This design was run with a modified .lib file in place of the original IHP SG13G2 PDK's. Gate delays, capacitances and power were changed (see the excerpt below), so these are not the results of the original IHP SG13G2. The PDK's .lef, .gds and wire RC files are unchanged.

**src/rtl/read_pointer_ctrl.sv**
```systemverilog
// Read-domain pointer and status controller for the asynchronous FIFO.
// Optional sticky underflow flag is built when READ_POINTER_UNDERFLOW_EN is defined.
module read_pointer_ctrl #(
    parameter int ADDRESS_WIDTH          = 4,
    parameter int SYNC_STAGES            = 2,
    parameter int ALMOST_EMPTY_THRESHOLD = 1
) (
    input  logic                     clock,
    input  logic                     reset,
    input  logic                     increment,
    input  logic [ADDRESS_WIDTH:0]   write_pointer_gray,
    input  logic                     clear_underflow,
    output logic [ADDRESS_WIDTH-1:0] read_address,
    output logic [ADDRESS_WIDTH:0]   read_pointer_gray,
    output logic                     empty,
    output logic                     almost_empty,
    output logic [ADDRESS_WIDTH:0]   level,
    output logic                     underflow
);

    localparam int PW = ADDRESS_WIDTH + 1;
    localparam logic [PW-1:0] AE_LIMIT = PW'(ALMOST_EMPTY_THRESHOLD);

    logic [PW-1:0] sync_q [SYNC_STAGES];
    logic [PW-1:0] wsync_gray;
    logic [PW-1:0] wsync_bin;
    logic [PW-1:0] read_pointer;
    logic [PW-1:0] read_pointer_next;
    logic [PW-1:0] gray_next;
    logic [PW-1:0] level_next;
    logic          pop;

    function automatic logic [PW-1:0] gray_to_bin(input logic [PW-1:0] g);
        logic [PW-1:0] b;
        b[PW-1] = g[PW-1];
        for (int i = PW - 2; i >= 0; i--) begin
            b[i] = b[i+1] ^ g[i];
        end
        return b;
    endfunction

    // Write pointer crosses into this domain through a plain flop chain;
    // gray coding guarantees at most one bit changes per write.
    always_ff @(posedge clock) begin
        if (reset) begin
            for (int i = 0; i < SYNC_STAGES; i++) begin
                sync_q[i] <= '0;
            end
        end else begin
            sync_q[0] <= write_pointer_gray;
            for (int i = 1; i < SYNC_STAGES; i++) begin
                sync_q[i] <= sync_q[i-1];
            end
        end
    end

    assign wsync_gray = sync_q[SYNC_STAGES-1];
    assign wsync_bin  = gray_to_bin(wsync_gray);

    // Handshake: a pop is accepted on any rising edge where increment is high
    // and the registered empty flag is low; increment while empty is dropped.
    always_comb begin
        pop               = increment & ~empty;
        read_pointer_next = read_pointer + PW'(pop);
        gray_next         = read_pointer_next ^ (read_pointer_next >> 1);
        level_next        = wsync_bin - read_pointer_next;
    end

    always_ff @(posedge clock) begin
        if (reset) begin
            read_pointer      <= '0;
            read_pointer_gray <= '0;
            empty             <= 1'b1;
            almost_empty      <= 1'b1;
            level             <= '0;
        end else begin
            read_pointer      <= read_pointer_next;
            read_pointer_gray <= gray_next;
            empty             <= (gray_next == wsync_gray);
            almost_empty      <= (level_next <= AE_LIMIT);
            level             <= level_next;
        end
    end

    assign read_address = read_pointer[ADDRESS_WIDTH-1:0];

`ifdef READ_POINTER_UNDERFLOW_EN
    // Set takes priority over clear so a simultaneous bad pop is never lost.
    always_ff @(posedge clock) begin
        if (reset) begin
            underflow <= 1'b0;
        end else if (increment && empty) begin
            underflow <= 1'b1;
        end else if (clear_underflow) begin
            underflow <= 1'b0;
        end
    end
`else
    logic unused_clear_underflow;
    assign unused_clear_underflow = clear_underflow;
    assign underflow              = 1'b0;
`endif

endmodule

```
**config.mk**
```make
export PLATFORM = ihp-sg13g2
export DESIGN_NAME = read_pointer_ctrl
export DESIGN_NICKNAME = d
export VERILOG_FILES = /design/src/rtl/read_pointer_ctrl.sv
export SDC_FILE = /design/constraint.sdc
export NUM_CORES = 1
export LEC_CHECK = 0
export BUFFER_PORTS_ARGS = -buffer_cell sg13g2_buf_4
export CAP_MARGIN = 20
export CORE_UTILIZATION = 56
export DETAILED_ROUTE_END_ITERATION = 7
export GPL_TIMING_DRIVEN = 0
export LIB_FILES = /design/modified/sg13g2_stdcell_typ_1p20V_25C.lib
export PLACE_DENSITY = 0.81
export SETUP_SLACK_MARGIN = 0.15
export SYNTH_ARGS = -nofsm -noshare
export SYNTH_HDL_FRONTEND = slang
export SYNTH_SLANG_ARGS = --single-unit
```
**constraint.sdc**
```tcl
create_clock -name clock -period 2.16 [get_ports clock]
set_clock_uncertainty 0.2 [all_clocks]
set_input_delay 0.108 -clock clock [delete_from_list [all_inputs] [get_ports clock]]
set_output_delay 0.108 -clock clock [all_outputs]
set_load 0.1 [all_outputs]
```
**ihp-sg13g2_excerpts/config.mk**
```make
# Some lines of ihp-sg13g2/config.mk
# A value set with ?= is a default, which the design's own settings replace.
export DONT_USE_CELLS += \
sg13g2_lgcp_1 \
sg13g2_sighold \
sg13g2_slgcp_1 \
sg13g2_dfrbp_2
export IO_PLACER_V ?= Metal2
export IO_PLACER_H ?= Metal3
export CORE_MARGIN ?= 17.5
export PLACE_DENSITY ?= 0.65
export MIN_ROUTING_LAYER    ?= Metal2
export MAX_ROUTING_LAYER    ?= Metal5
```
**ihp-sg13g2_excerpts/tech.lef**
```lef
# Some lines of ihp-sg13g2/lef/sg13g2_tech.lef
LAYER Metal1
  TYPE ROUTING ;
  DIRECTION HORIZONTAL ;
  PITCH 0.42 ;
  WIDTH 0.16 ;
END Metal1
LAYER Metal2
  TYPE ROUTING ;
  DIRECTION VERTICAL ;
  PITCH 0.48 ;
  WIDTH 0.20 ;
END Metal2
LAYER Metal3
  TYPE ROUTING ;
  DIRECTION HORIZONTAL ;
  PITCH 0.42 ;
  WIDTH 0.20 ;
END Metal3
LAYER Metal4
  TYPE ROUTING ;
  DIRECTION VERTICAL ;
  PITCH 0.48 ;
  WIDTH 0.20 ;
END Metal4
LAYER Metal5
  TYPE ROUTING ;
  DIRECTION HORIZONTAL ;
  PITCH 0.42 ;
  WIDTH 0.20 ;
END Metal5
# Some lines of ihp-sg13g2/lef/sg13g2_stdcell.lef
SITE CoreSite
  CLASS CORE ;
  SIZE 0.48 BY 3.78 ;
END CoreSite
```
**ihp-sg13g2_excerpts/setRC.tcl**
```tcl
# Some lines of ihp-sg13g2/setRC.tcl
# Resistance in kohm and capacitance in pF, per um of wire. Final timing uses extracted values instead.
set_layer_rc -layer Metal2 -resistance 2.53519E-03 -capacitance 1.69121E-04
set_layer_rc -layer Metal3 -resistance 1.54329E-03 -capacitance 1.82832E-04
set_layer_rc -layer Metal4 -resistance 6.31424E-04 -capacitance 1.66454E-04
set_layer_rc -layer Metal5 -resistance 6.84051E-04 -capacitance 8.57431E-05
set_wire_rc -signal -resistance 2.07259E-03 -capacitance 1.73072E-04
set_wire_rc -clock -resistance 2.48603E-03 -capacitance 1.44812E-04
```
**ihp-sg13g2_excerpts/modified/cells.lib**
```liberty
/* modified .lib: these are not the original PDK's values */
/* Excerpt of the modified library that the flow read. It holds, for a selection of cell families,
   the type with the most total area after synthesis of the first run. Some cells of the worst setup
   path after layout of the first run are included. Delay tables are given for some arcs of that
   path, cut to the rows and columns near its slews and loads. Of an arc's conditions, only those
   that set its delay on the path are kept. The other tables are samples, cut to their first index
   points. Other cells, attributes and tables are omitted. */
/* /design/modified/sg13g2_stdcell_typ_1p20V_25C.lib (modified) */
library (sg13g2_stdcell_typ_1p20V_25C) {
  delay_model : table_lookup;
  capacitive_load_unit (1,pf);
  leakage_power_unit : "1pW";
  time_unit : "1ns";
  voltage_unit : "1V";
  nom_voltage : 1.2;
  power_lut_template (POWER_7x7ds1) {
    variable_1 : input_transition_time;
    variable_2 : total_output_net_capacitance;
  }
  lu_table_template (TIMING_DELAY_7x7ds1) {
    variable_1 : input_net_transition;
    variable_2 : total_output_net_capacitance;
  }
  power_lut_template (passive_POWER_7x1ds1) {
    variable_1 : input_transition_time;
  }
  cell (sg13g2_a21oi_1) {
    area : 9.072;
    cell_leakage_power : 255.284;
    pin (Y) {
      direction : "output";
      function : "!((A1*A2)+B1)";
    }
    pin (A1) {
      direction : "input";
      capacitance : 0.00289336;
      rise_capacitance : 0.00286648;
      fall_capacitance : 0.00292024;
    }
    pin (A2) {
      direction : "input";
      capacitance : 0.00292751;
      rise_capacitance : 0.00297199;
      fall_capacitance : 0.00288303;
    }
    pin (B1) {
      direction : "input";
      capacitance : 0.00276316;
      rise_capacitance : 0.00283085;
      fall_capacitance : 0.00269548;
    }
  }
  cell (sg13g2_a221oi_1) {
    area : 14.5152;
    pin (Y) {
      direction : "output";
      function : "!((A1*A2)+(B1*B2)+C1)";
      timing () {
        related_pin : "B2";
        timing_sense : negative_unate;
        timing_type : combinational;
        when : "(A1 * !A2 * B1 * !C1)";
        cell_rise (TIMING_DELAY_7x7ds1) {
          index_1 ("0.0186, 0.0966");
          index_2 ("0.001, 0.0234");
          values ( \
            "0.0858688, 0.24552", \
            "0.109014, 0.270072" \
          );
        }
      }
    }
    pin (A1) {
      direction : "input";
      capacitance : 0.00284789;
      rise_capacitance : 0.0028236;
      fall_capacitance : 0.00287218;
    }
    pin (A2) {
      direction : "input";
      capacitance : 0.00288237;
      rise_capacitance : 0.00292873;
      fall_capacitance : 0.00283602;
    }
    pin (B1) {
      direction : "input";
      capacitance : 0.00280755;
      rise_capacitance : 0.00279956;
      fall_capacitance : 0.00281554;
    }
    pin (B2) {
      direction : "input";
      capacitance : 0.00289977;
      rise_capacitance : 0.00296184;
      fall_capacitance : 0.0028377;
    }
    pin (C1) {
      direction : "input";
      capacitance : 0.00274166;
      rise_capacitance : 0.00281604;
      fall_capacitance : 0.00266729;
    }
  }
  cell (sg13g2_and2_1) {
    area : 9.072;
    cell_leakage_power : 299.99;
    pin (X) {
      direction : "output";
      function : "(A*B)";
      timing () {
        related_pin : "A";
        timing_sense : positive_unate;
        timing_type : combinational;
        cell_rise (TIMING_DELAY_7x7ds1) {
          index_1 ("0.0186, 0.0966, 0.174");
          index_2 ("0.001, 0.0234, 0.039");
          values ( \
            "0.0450823, 0.0918558, 0.121574", \
            "0.0669713, 0.114407, 0.144073", \
            "0.0813355, 0.129333, 0.159153" \
          );
        }
      }
    }
    pin (A) {
      direction : "input";
      capacitance : 0.00282224;
      rise_capacitance : 0.00282425;
      fall_capacitance : 0.00282022;
    }
    pin (B) {
      direction : "input";
      capacitance : 0.00281509;
      rise_capacitance : 0.00287434;
      fall_capacitance : 0.00275584;
    }
  }
  cell (sg13g2_buf_16) {
    area : 45.36;
    cell_leakage_power : 1620.91;
    pin (X) {
      direction : "output";
      function : "A";
    }
    pin (A) {
      direction : "input";
      capacitance : 0.0175614;
      rise_capacitance : 0.0178559;
      fall_capacitance : 0.0172669;
    }
  }
  cell (sg13g2_buf_2) {
    area : 9.072;
    pin (X) {
      direction : "output";
      function : "A";
      timing () {
        related_pin : "A";
        timing_sense : positive_unate;
        timing_type : combinational;
        cell_rise (TIMING_DELAY_7x7ds1) {
          index_1 ("0.0186, 0.0966");
          index_2 ("0.001, 0.0468, 0.078");
          values ( \
            "0.045976, 0.103486, 0.139373", \
            "0.0766769, 0.135073, 0.170921" \
          );
        }
      }
    }
    pin (A) {
      direction : "input";
      capacitance : 0.00269784;
      rise_capacitance : 0.00274289;
      fall_capacitance : 0.00265279;
    }
  }
  cell (sg13g2_dfrbpq_1) {
    area : 48.9888;
    cell_leakage_power : 1179.29;
    pin (Q) {
      direction : "output";
      function : "IQ";
      timing () {
        related_pin : "CLK";
        timing_sense : non_unate;
        timing_type : rising_edge;
        cell_rise (TIMING_DELAY_7x7ds1) {
          index_1 ("0.0186, 0.0966");
          index_2 ("0.001, 0.0234");
          values ( \
            "0.190701, 0.270298", \
            "0.236537, 0.316836" \
          );
        }
      }
    }
    pin (CLK) {
      direction : "input";
      capacitance : 0.00274198;
      rise_capacitance : 0.00293966;
      fall_capacitance : 0.00251136;
      internal_power () {
        rise_power (passive_POWER_7x1ds1) {
          index_1 ("0.0186, 0.0966");
          values ( \
            "0.0114887, 0.0110869" \
          );
        }
      }
    }
    pin (D) {
      direction : "input";
      capacitance : 0.00140542;
      rise_capacitance : 0.00139543;
      fall_capacitance : 0.00141542;
    }
    pin (RESET_B) {
      direction : "input";
      capacitance : 0.00503579;
      rise_capacitance : 0.00504562;
      fall_capacitance : 0.0050276;
    }
    ff (IQ,IQN) {
      clear : "RESET_B'";
      clocked_on : "CLK";
      next_state : "D";
    }
  }
  cell (sg13g2_inv_1) {
    area : 5.4432;
    cell_leakage_power : 128.527;
    pin (Y) {
      direction : "output";
      function : "!(A)";
      timing () {
        related_pin : "A";
        timing_sense : negative_unate;
        timing_type : combinational;
        cell_rise (TIMING_DELAY_7x7ds1) {
          index_1 ("0.0186, 0.0966, 0.174");
          index_2 ("0.001, 0.0234");
          values ( \
            "0.0189195, 0.0781051", \
            "0.0366467, 0.117189", \
            "0.0455026, 0.148148" \
          );
        }
      }
    }
    pin (A) {
      direction : "input";
      capacitance : 0.0028101;
      rise_capacitance : 0.00286082;
      fall_capacitance : 0.0027594;
    }
  }
  cell (sg13g2_mux2_1) {
    area : 18.144;
    cell_leakage_power : 502.532;
    pin (X) {
      direction : "output";
      function : "(!S*A0)+(S*A1)";
      timing () {
        related_pin : "A0";
        timing_sense : positive_unate;
        timing_type : combinational;
        cell_rise (TIMING_DELAY_7x7ds1) {
          index_1 ("0.0186, 0.0966");
          index_2 ("0.001, 0.0234");
          values ( \
            "0.0699862, 0.132546", \
            "0.101446, 0.1643" \
          );
        }
      }
    }
    pin (A0) {
      direction : "input";
      capacitance : 0.00255811;
      rise_capacitance : 0.00259717;
      fall_capacitance : 0.00251903;
    }
    pin (A1) {
      direction : "input";
      capacitance : 0.00265384;
      rise_capacitance : 0.00269275;
      fall_capacitance : 0.00261493;
    }
    pin (S) {
      direction : "input";
      capacitance : 0.00464629;
      rise_capacitance : 0.00468886;
      fall_capacitance : 0.00460371;
    }
  }
  cell (sg13g2_nand3_1) {
    area : 9.072;
    cell_leakage_power : 189.191;
    pin (Y) {
      direction : "output";
      function : "!(A*B*C)";
      timing () {
        related_pin : "B";
        timing_sense : negative_unate;
        timing_type : combinational;
        cell_fall (TIMING_DELAY_7x7ds1) {
          index_1 ("0.174, 0.3294");
          index_2 ("0.001, 0.0234");
          values ( \
            "0.103187, 0.272434", \
            "0.12791, 0.330124" \
          );
        }
      }
    }
    pin (A) {
      direction : "input";
      capacitance : 0.00302376;
      rise_capacitance : 0.00306153;
      fall_capacitance : 0.00298599;
    }
    pin (B) {
      direction : "input";
      capacitance : 0.00315996;
      rise_capacitance : 0.00327066;
      fall_capacitance : 0.00304927;
    }
    pin (C) {
      direction : "input";
      capacitance : 0.00312813;
      rise_capacitance : 0.00325526;
      fall_capacitance : 0.00300099;
    }
  }
  cell (sg13g2_nor2_1) {
    area : 7.2576;
    cell_leakage_power : 140.97;
    pin (Y) {
      direction : "output";
      function : "!(A+B)";
      internal_power () {
        related_pin : "B";
        rise_power (POWER_7x7ds1) {
          index_1 ("0.0186, 0.0966");
          index_2 ("0.001, 0.0234");
          values ( \
            "0.00156733, 0.00186049", \
            "0.0015088, 0.00168276" \
          );
        }
      }
    }
    pin (A) {
      direction : "input";
      capacitance : 0.00349678;
      rise_capacitance : 0.00346401;
      fall_capacitance : 0.00352956;
    }
    pin (B) {
      direction : "input";
      capacitance : 0.00335692;
      rise_capacitance : 0.00344169;
      fall_capacitance : 0.00327214;
    }
  }
  cell (sg13g2_nor3_2) {
    area : 16.3296;
    pin (Y) {
      direction : "output";
      function : "!(A+B+C)";
      timing () {
        related_pin : "C";
        timing_sense : negative_unate;
        timing_type : combinational;
        cell_fall (TIMING_DELAY_7x7ds1) {
          index_1 ("0.0186, 0.0966");
          index_2 ("0.001, 0.0468, 0.078");
          values ( \
            "0.0245457, 0.0840435, 0.122765", \
            "0.0485974, 0.136036, 0.177947" \
          );
        }
      }
    }
    pin (A) {
      direction : "input";
      capacitance : 0.00662364;
      rise_capacitance : 0.006548;
      fall_capacitance : 0.00669929;
    }
    pin (B) {
      direction : "input";
      capacitance : 0.00661457;
      rise_capacitance : 0.00661267;
      fall_capacitance : 0.00661646;
    }
    pin (C) {
      direction : "input";
      capacitance : 0.00640763;
      rise_capacitance : 0.00660462;
      fall_capacitance : 0.00621062;
    }
  }
  cell (sg13g2_o21ai_1) {
    area : 9.072;
    cell_leakage_power : 165.898;
    pin (Y) {
      direction : "output";
      function : "!((A1+A2)*B1)";
      timing () {
        related_pin : "A2";
        timing_sense : negative_unate;
        timing_type : combinational;
        cell_rise (TIMING_DELAY_7x7ds1) {
          index_1 ("0.0186, 0.0966");
          index_2 ("0.001, 0.0234");
          values ( \
            "0.0491264, 0.181746", \
            "0.0738338, 0.211673" \
          );
        }
      }
    }
    pin (A1) {
      direction : "input";
      capacitance : 0.00343898;
      rise_capacitance : 0.00353346;
      fall_capacitance : 0.0033445;
    }
    pin (A2) {
      direction : "input";
      capacitance : 0.00340741;
      rise_capacitance : 0.00359809;
      fall_capacitance : 0.00321673;
    }
    pin (B1) {
      direction : "input";
      capacitance : 0.00327382;
      rise_capacitance : 0.00336561;
      fall_capacitance : 0.00318203;
    }
  }
  cell (sg13g2_or4_1) {
    area : 14.5152;
    cell_leakage_power : 153.895;
    pin (X) {
      direction : "output";
      function : "(A+B+C+D)";
      timing () {
        related_pin : "A";
        timing_sense : positive_unate;
        timing_type : combinational;
        cell_rise (TIMING_DELAY_7x7ds1) {
          index_1 ("0.0186, 0.0966, 0.174");
          index_2 ("0.001, 0.0234");
          values ( \
            "0.085113, 0.172861", \
            "0.139394, 0.226949", \
            "0.176903, 0.266014" \
          );
        }
      }
    }
    pin (A) {
      direction : "input";
      capacitance : 0.00328657;
      rise_capacitance : 0.0033033;
      fall_capacitance : 0.00326984;
    }
    pin (B) {
      direction : "input";
      capacitance : 0.00317138;
      rise_capacitance : 0.00321596;
      fall_capacitance : 0.00312682;
    }
    pin (C) {
      direction : "input";
      capacitance : 0.00312978;
      rise_capacitance : 0.00319452;
      fall_capacitance : 0.00306504;
    }
    pin (D) {
      direction : "input";
      capacitance : 0.00302551;
      rise_capacitance : 0.00315794;
      fall_capacitance : 0.00289307;
    }
  }
  cell (sg13g2_tiehi) {
    area : 7.2576;
    cell_leakage_power : 92.3251;
    pin (L_HI) {
      direction : "output";
      function : "1";
    }
  }
  cell (sg13g2_xnor2_1) {
    area : 14.5152;
    cell_leakage_power : 342.79;
    pin (Y) {
      direction : "output";
      function : "!(A^B)";
      timing () {
        related_pin : "B";
        timing_sense : positive_unate;
        timing_type : combinational;
        when : "A";
        cell_fall (TIMING_DELAY_7x7ds1) {
          index_1 ("0.0186, 0.0966, 0.174");
          index_2 ("0.001, 0.0234");
          values ( \
            "0.0496385, 0.112601", \
            "0.071731, 0.136358", \
            "0.0860761, 0.151502" \
          );
        }
      }
      internal_power () {
        related_pin : "B";
        rise_power (POWER_7x7ds1) {
          index_1 ("0.0186, 0.0966, 0.174");
          index_2 ("0.001, 0.0234");
          values ( \
            "0.0058069, 0.00578277", \
            "0.00556075, 0.00567584", \
            "0.00556483, 0.00568601" \
          );
        }
      }
    }
    pin (A) {
      direction : "input";
      capacitance : 0.00719589;
      rise_capacitance : 0.00723837;
      fall_capacitance : 0.00715341;
    }
    pin (B) {
      direction : "input";
      capacitance : 0.00651304;
      rise_capacitance : 0.0065403;
      fall_capacitance : 0.00648577;
    }
  }
}
```
Results with the modified .lib:
# After elaboration in Yosys (flattened, before gate mapping)
# Memories as Yosys holds them, arrays and structs flattened.
# Index checks and enable logic that the tools add are counted.
op_classes:
  add_sub_neg: 2
  order_cmp: 1
  eq_ne: 1
  muxes: 5
  bitwise_logic: 9
ops:
  columns: ["op", "count"]
  rows:
  - ["$mux W5", 2]
  - ["$add A5 B1 Y5", 1]
  - ["$eq A5 B5 Y1", 1]
  - ["$le A5 B1 Y1 const B", 1]
  - ["$sub A5 B5 Y5", 1]
  - ["$xor A5 B4 Y5", 1]
  - ["$xor A1 B1 Y1", 4]
  - ["$mux W1", 3]
  - ["$or A1 B1 Y1", 2]
  - ["$and A1 B1 Y1", 1]
  - ["$not A1 Y1", 1]
totals:
  ff_bits: 17
  ramBits: 10
  output_inout_bits: 17
  wordCells: 24
  mem_count: 1
mem_list:
  columns: ["memory", "words", "width", "rd", "rd_ports_with_merged_regs", "wr", "line_no", "text"]
  rows:
  - ["sync_q", 2, 5, 2, 0, 2, "24", "logic [PW-1:0] sync_q [SYNC_STAGES];"]

# Longest topological paths before layout
# Gate-level depths: netlist of the first run.
# An unclocked memory read counts as a cell.
logic_depth:
  word_depth: 7
  depth_mapped: 9

# Least setup slack after synthesis of the first run
# No wires, ideal clock.
synth_timing:
  path_type: "register -> register"
  from: "reg read_pointer[1]"
  to: "reg almost_empty"
  arrival_ns: 1.806
  t_required_ns: 1.817
  setup_slack_ns: 0.011
  stages_incl_launch_ff: 9
  period_less_slack_ns: 2.149
  cell_sequence: "dfrbpq_1 -> nand2_1 -> nor2_2 -> xnor2_1 -> nor3_2 -> or4_1 -> nand4_1 -> xnor2_1 -> a21o_1"
synth_between:
  elab_chain_cells: 3
synth_lines:
  columns: ["element", "line_no", "text"]
  rows:
  - ["start, declared", "27", "logic [PW-1:0] read_pointer;"]
  - ["start signal, assigned", "77", "read_pointer <= read_pointer_next;"]
  - ["$add A5 B1 Y5", "64", "read_pointer_next = read_pointer + PW'(pop);"]
  - ["$sub A5 B5 Y5", "66", "level_next = wsync_bin - read_pointer_next;"]
  - ["$le A5 B1 Y1", "80", "almost_empty <= (level_next <= AE_LIMIT);"]
  - ["end signal, assigned", "80", null]
  - ["end, declared", "16", "output logic almost_empty,"]
# No other way between the ends.
# A chain may end at the register's enable or synchronous reset.

# Final worst setup path of the first run
layout_timing:
  from: "reg empty"
  to: "reg level[4]"
layout_between:
  elab_chain_cells: 4
layout_lines:
  columns: ["element", "line_no", "text"]
  rows:
  - ["start, declared", "15", "output logic empty,"]
  - ["start signal, assigned", "79", "empty <= (gray_next == wsync_gray);"]
  - ["$not A1 Y1", "63", "pop = increment & ~empty;"]
  - ["$and A1 B1 Y1", "63", null]
  - ["$add A5 B1 Y5", "64", null]
  - ["$sub A5 B5 Y5", "66", null]
  - ["end signal, assigned", "81", "level <= level_next;"]
  - ["end, declared", "17", "output logic [ADDRESS_WIDTH:0] level,"]
# No other way between the ends.

# Cells and area after synthesis of the first run, for the excerpt's cell types
synth_cell_usage:
  columns: ["lib_cell", "count", "area_um2"]
  rows:
  - ["dfrbpq_1", 26, 1273.7]
  - ["xnor2_1", 21, 304.8]
  - ["nor2_1", 19, 137.9]
  - ["o21ai_1", 9, 81.6]
  - ["a21oi_1", 6, 54.4]
  - ["mux2_1", 3, 54.4]
  - ["buf_16", 1, 45.4]
  - ["nand3_1", 5, 45.4]
  - ["or4_1", 3, 43.5]
  - ["and2_1", 4, 36.3]
  - ["nor3_2", 2, 32.7]
  - ["a221oi_1", 2, 29.0]
  - ["inv_1", 3, 16.3]
  - ["tiehi", 1, 7.3]
  - ["other types (17)", 46, 475.3]
  - ["all cells", 151, 2638.1]

# Slew, load and delay along the final worst setup path of the first run
# With extracted wires. A load is pins plus wire; the timer also models wire resistance, so a delay can differ from the table's value at that load.
layout_launch:
  path_type: "register -> register"
  launch_clk_at_ns: 0.1553
layout_path_arcs:
  columns: ["lib_cell", "pins", "edge_in_out", "input_wire_delay_ns", "input_slew_ns", "load_pF", "arc_delay_ns", "t_out_ns"]
  rows:
  - ["dfrbpq_1", "CLK->Q", "rise->rise", 0.0000, 0.0538, 0.0172, 0.2689, 0.4242]
  - ["nand2b_1", "A_N->Y", "rise->rise", 0.0001, 0.0947, 0.0064, 0.1076, 0.5319]
  - ["buf_4", "A->X", "rise->rise", 0.0001, 0.0422, 0.0107, 0.0749, 0.6069]
  - ["buf_1", "A->X", "rise->rise", 0.0002, 0.0237, 0.0516, 0.1606, 0.7676]
  - ["nand3_1", "B->Y", "rise->fall", 0.0006, 0.1760, 0.0043, 0.1284, 0.8966]
  - ["a221oi_1", "B2->Y", "fall->rise", 0.0000, 0.0902, 0.0036, 0.1258, 1.0225]
  - ["buf_2", "A->X", "rise->rise", 0.0000, 0.0929, 0.0198, 0.0990, 1.1215]
  - ["nor3_2", "C->Y", "rise->fall", 0.0005, 0.0428, 0.0069, 0.0407, 1.1627]
  - ["buf_1", "A->X", "fall->fall", 0.0000, 0.0626, 0.0101, 0.0770, 1.2398]
  - ["o21ai_1", "A2->Y", "fall->rise", 0.0001, 0.0336, 0.0059, 0.0830, 1.3229]
  - ["nand4_1", "C->Y", "rise->fall", 0.0001, 0.0781, 0.0086, 0.1718, 1.4948]
  - ["xnor2_1", "B->Y", "fall->fall", 0.0001, 0.1391, 0.0081, 0.1001, 1.5949]
  - ["nor2_1", "B->Y", "fall->rise", 0.0001, 0.0510, 0.0048, 0.0762, 1.6712]
layout_path_end:
  arrival_ns: 1.6713
  t_required_ns: 1.9636
  setup_slack_ns: 0.2923

Results with the modified .lib:
==> results of run 1 <==
metrics by stage:
stage	hold slack [ns]	cells	power, mW
2_1_floorplan	0.0136	176	0.907
3_5_place_dp	0.0690	204	0.960
3_3_place_gp	0.0685	198	0.951
4_1_cts	0.0859	218	1.10
5_1_grt	0.0945	224	1.13
6_report	0.0905	224	1.09
power groups by stage:
stage | Clock [mW] | Combinational [mW] | Sequential (mW)
after detailed placement | 0 | 0.225 | 0.735
after floorplan | 0 | 0.0913 | 0.815
final | 0.136 | 0.234 | 0.724
after global placement | 0 | 0.217 | 0.734
after CTS | 0.143 | 0.231 | 0.723
after global routing | 0.158 | 0.250 | 0.724
registers in the layout, indices dropped and copies added (netlist names):
| signal | count |
|---|---|
| level | 5 |
| sync_q | 10 |
| almost_empty | 1 |
| read_pointer | 4 |
| empty | 1 |
| read_pointer_gray | 5 |
layout make-up:
type / instances / area share
sequential: 26 / 0.376
clock buffer: 6 / 0.0155
inverter: 3 / 0.00481
timing repair buffer: 40 / 0.149
buffer: 7 / 0.0283
tie: 27 / 0.0577
multi-input combinational: 113 / 0.365
clock inverter: 2 / 0.00321
cells in the mapped netlist (3+ instances only):
cell      number  area share
nor2_1        19       0.052
xor2_1         3       0.017
mux2_1         3       0.021
nand2b_1       4       0.014
o21ai_1        9       0.031
nor2b_1       12       0.041
xnor2_1       21        0.12
nor3_1         3       0.010
a21oi_1        6       0.021
dfrbpq_1      26        0.48
nand3_1        5       0.017
and2_1         4       0.014
or4_1          3       0.017
inv_1          3      0.0062
buf_1          5       0.014
nand2_1        4       0.011
worst max-delay path: stages, from the launching register on:
cell      delay [ns]
dfrbpq_1        0.27
nand2b_1        0.11
buf_4           0.07
buf_1           0.16
nand3_1         0.13
a221oi_1        0.13
buf_2           0.10
nor3_2          0.04
buf_1           0.08
o21ai_1         0.08
nand4_1         0.17
xnor2_1         0.10
nor2_1          0.08
cells by family (layout without fill, tap and decap cells):
logic type | after synthesis | count (layout) | share of synthesized area
AO/OA/AOI/OAI | 22 | 22 | 0.0873
XOR/XNOR | 24 | 24 | 0.132
buffers and inverters | 10 | 58 | 0.0426
flip-flops | 26 | 26 | 0.483
multiplexers | 3 | 3 | 0.0206
other | 2 | 27 | 0.00550
AND/OR/NAND/NOR | 64 | 64 | 0.229
per-layer routing:
layer	GRT usage	vias to the layer above	wire length, um
Metal2	0.179	534	2580
Metal4	0	0	159
Metal5	0	-	0
Metal1	-	640	-
Metal3	0.0872	38	1770
path summary, 6_finish.rpt:
kind                                         startpoint                          to  slack [ns]  cells after the start
worst max-delay path                   empty$_SDFF_PP1_         level[4]$_SDFF_PP0_        0.29                     12
worst min-delay path                          increment  read_pointer[0]$_SDFF_PP0_        0.09                      4
worst max register to register         empty$_SDFF_PP1_         level[4]$_SDFF_PP0_        0.29                     12
worst min register to register  sync_q[0][0]$_SDFF_PP0_     sync_q[0][5]$_SDFF_PP0_        0.12                      1
what timing repair did:
action	CTS	global route
resized for setup	0	1
setup buffers	0	6
hold buffers	6	0
endpoints found under the hold margin	7	0
setup endpoints to repair	0	2
==> results.cfg, run 1 <==
[outcome]
status = complete, no violations

[synth]
ys.flop_type = dfrbpq_1
synth_cell_type_count = 31
yosys_warnings = 1
ys_seq_elements = 26
avgSynthCellArea_um2 = 17.5
ys_seq_area_frac = 0.483
syn_inst = 151
synth_area_mm2 = 0.00264

[floorplanning]
placement_rows = 17
start_util = 0.602
ios = 26
core_mm2 = 0.00438
dieWidth_um = 104
nWellTaps = 0
die_area_mm2 = 0.0107
die_y_um = 104

[cts]
clk_latency_ns = 0.16
cts_sinks = 26
max-clock-path-buffers = 2
cts_buffers = 5
tritoncts = built
root_buffer = buf_2
htree_levels = 2
clkTransAtPathRegs_ns = 0.06

[place]
place_hpwl_mm = 3.56
gp_congestion = 0.457
place_area_mm2 = 0.00319
port_buffers = 22
post-place-ws_ns = 0.249

[sta]
finalMaxSlewViolations = 0
fin_tns_setup_ns = 0
worst_pin_slew_ns = 0.241
relSlewSlack = 0.904
drv_fanout = 0
hold_violations = 0
fmax_mhz = 535
rsz0062_at_grt = no
finalWorstSetupSlack_ns = 0.292
setup_violations = 0
finalCritPeriodShare = 0.865
fin_crit_ns = 1.87

[layout]
multi_input_area_mm2 = 0.00124
nNetsFinal = 232
seqCellArea_mm2 = 0.00128
diodes = 0
area_delta_synth_final_pct = 28.7
fillers = 189
final_cell_mix = tiehi, dfrbpq_1, buf_4
mostFrequentLayoutCell = tiehi
fin_area_mm2 = 0.00340
post-route-util = 0.775
drive_gt1_frac = 0.188

[global_route]
grt_util_all_layers = 0.0635
overflow = 0
grt_pass1_wl_mm = 7.60
grt_antenna_before_repair = 0
grt_max_degree = 9
grt_pass1_vias = 1247

[routing]
drc = 0
drt_iter0_markers = 71
ant_nets = 0
routed_wl_mm = 4.50
routedWlPerCell_um = 20.1
num_vias = 1212
dr.pass1.iters = 4
routed_via_density = 5.41

[flow_run]
drv_cap = 0

[power]
p_sw_frac = 0.244
p_comb_frac = 0.214
p_leak_nw = 140
p_sw_uw = 267
clkPwrFrac = 0.124
cellPowerDensity_mw_per_mm2 = 322
seqPwrFrac = 0.662
peakVddDrop_mv = 2.32
internal_power_uw = 827

[critical_path]
critical_path.max_fanout = 8
critPathRequiredTime_ns = 1.96
cp_data_arrival_time_ns = 1.67
critPathKind = flop to flop
endpoint_kind = flop
startpoint_type = flop

[worst_hold_path]
hp-class = primary input to flop
No activity file was read; power rests on OpenSTA's default activity.
==> run 2: changes to the inputs <==
Settings changed: MAX_ROUTING_LAYER set to Metal4.
Results with the modified .lib:
==> run 2 against run 1 <==
  * Worst hold slack hardly changed
  * First-iteration DRC count grew 2.8%
  * Cell area up 0.43%
  * Sequential power hardly changed
  * Via count rose by 1.8%
  * Combinational power about the same
  * Core utilization up 0.33 points
  * Total power about the same
  * Cell count rose by 0.89%
  * Highest routed layer unchanged
==> results.cfg, run 2 (synthesized netlist as in run 1, its figures left out) <==
[routing]
routed_via_density = 5.46
num_vias = 1234
ant_nets = 0
routed_wl_mm = 4.53
drc = 0
routedWlPerCell_um = 20.1
drt_iter0_markers = 73
dr.pass1.iters = 4

[floorplanning]
die_y_um = 104
start_util = 0.602
core_mm2 = 0.00438
placement_rows = 17
ios = 26
dieWidth_um = 104
nWellTaps = 0
die_area_mm2 = 0.0107

[layout]
area_delta_synth_final_pct = 29.3
mostFrequentLayoutCell = tiehi
fin_area_mm2 = 0.00341
drive_gt1_frac = 0.186
largest_reg_flops = 10
nNetsFinal = 234
diodes = 0
post-route-util = 0.779
seqCellArea_mm2 = 0.00128
fillers = 190
final_cell_mix = tiehi, dfrbpq_1, buf_4
reg_top3 = sync_q: 10 flops, level: 5 flops, read_pointer_gray: 5 flops
regMostFlops = sync_q
multi_input_area_mm2 = 0.00124

[global_route]
grt_pass1_vias = 1267
grt_util_all_layers = 0.0886
grt_pass1_wl_mm = 7.59
grt_max_degree = 9
overflow = 0
grt_antenna_before_repair = 0

[place]
place_area_mm2 = 0.00319
gp_congestion = 0.563
post-place-ws_ns = 0.249
port_buffers = 22
place_hpwl_mm = 3.56

[power]
p_leak_nw = 138
peakVddDrop_mv = 2.32
cellPowerDensity_mw_per_mm2 = 321

[sta]
finalMaxSlewViolations = 0
fin_tns_setup_ns = 0
hold_violations = 0
rsz0062_at_grt = no
finalWorstSetupSlack_ns = 0.283
relSlewSlack = 0.907
fin_crit_ns = 1.88
setup_violations = 0
fmax_mhz = 533
worst_pin_slew_ns = 0.234
finalCritPeriodShare = 0.869
drv_fanout = 0

[critical_path]
endpoint_kind = flop
critical_path.max_fanout = 8
r2r-start = empty$_SDFF_PP1_
critPathKind = flop to flop
timing.rr.end = level[4]$_SDFF_PP0_
reg2reg_depth = 11
endpoint = level[4]$_SDFF_PP0_
cp_data_arrival_time_ns = 1.68
r2r_slack_ns = 0.28
critPathRequiredTime_ns = 1.96
startpoint_type = flop
critPathLaunch = empty$_SDFF_PP1_

[cts]
root_buffer = buf_2
tritoncts = built
cts_buffers = 5
htree_levels = 2
max-clock-path-buffers = 2
clkTransAtPathRegs_ns = 0.06
cts_sinks = 26
clk_latency_ns = 0.16

[worst_hold_path]
hp-class = primary input to flop

[flow_run]
drv_cap = 0

[outcome]
status = complete, no violations
==> run 2: power by group <==
| group | total, mW | switching (mW) | internal [mW] |
|---|---|---|---|
| Sequential | 0.724 | 0.0111 | 0.713 |
| Clock | 0.137 | 0.0931 | 0.0436 |
| Combinational | 0.234 | 0.164 | 0.0704 |
| Total | 1.09 | 0.268 | 0.827 |
==> run 2: how the worst min path moves through the flow <==
| stage | startpoint | end | cells past startpoint |
|---|---|---|---|
| global placement | write_pointer_gray[0] | sync_q[0][0]$_SDFF_PP0_ | 2 |
| CTS | increment | read_pointer[0]$_SDFF_PP0_ | 4 |
| finish | increment | read_pointer[0]$_SDFF_PP0_ | 4 |
| global route | increment | read_pointer[0]$_SDFF_PP0_ | 4 |
| floorplan | write_pointer_gray[0] | sync_q[0][0]$_SDFF_PP0_ | 1 |
| detailed placement | write_pointer_gray[2] | sync_q[0][2]$_SDFF_PP0_ | 2 |
==> run 2: worst max-delay path, stage by stage (launching register included) <==
cell and delay [ns]:
dfrbpq_1 0.27, nand2b_1 0.11, buf_4 0.07, buf_1 0.16, nor2_2 0.12, buf_1 0.08
buf_1 0.06, or4_1 0.28, nand4_1 0.07, nand4_1 0.14, xnor2_1 0.10, nor2_1 0.08
==> run 2: area by class of cell <==
class                           instances  share of cell area
Clock buffer                            6              0.0154
Tie cell                               27              0.0574
Buffer                                  7              0.0282
Sequential cell                        26               0.374
Inverter                                3             0.00479
Multi-Input combinational cell        113               0.364
Timing Repair Buffer                   42               0.153
Clock inverter                          2             0.00319
==> run 2: stage by stage <==
stage	total power, mW	cells	hold slack (ns)
2_1_floorplan	0.907	176	0.0136
3_3_place_gp	0.951	198	0.0685
6_report	1.09	226	0.0907
4_1_cts	1.10	218	0.0859
5_1_grt	1.13	226	0.0945
3_5_place_dp	0.960	204	0.0690
==> run 2: routing by layer <==
metal | vias to the layer above | GRT usage | wire length (um)
Metal1 | 643 | - | -
Metal2 | 539 | 0.179 | 2530
Metal3 | 52 | 0.0876 | 1770
Metal4 | 0 | 0 | 228
Metal5 | - | - | 0
==> run 2: repair_timing <==
item,in CTS,in global routing
hold buffers,6,0
setup buffers,0,8
gates resized for setup,0,1
endpoints found under the hold margin,7,0
endpoints found under the setup margin,0,2
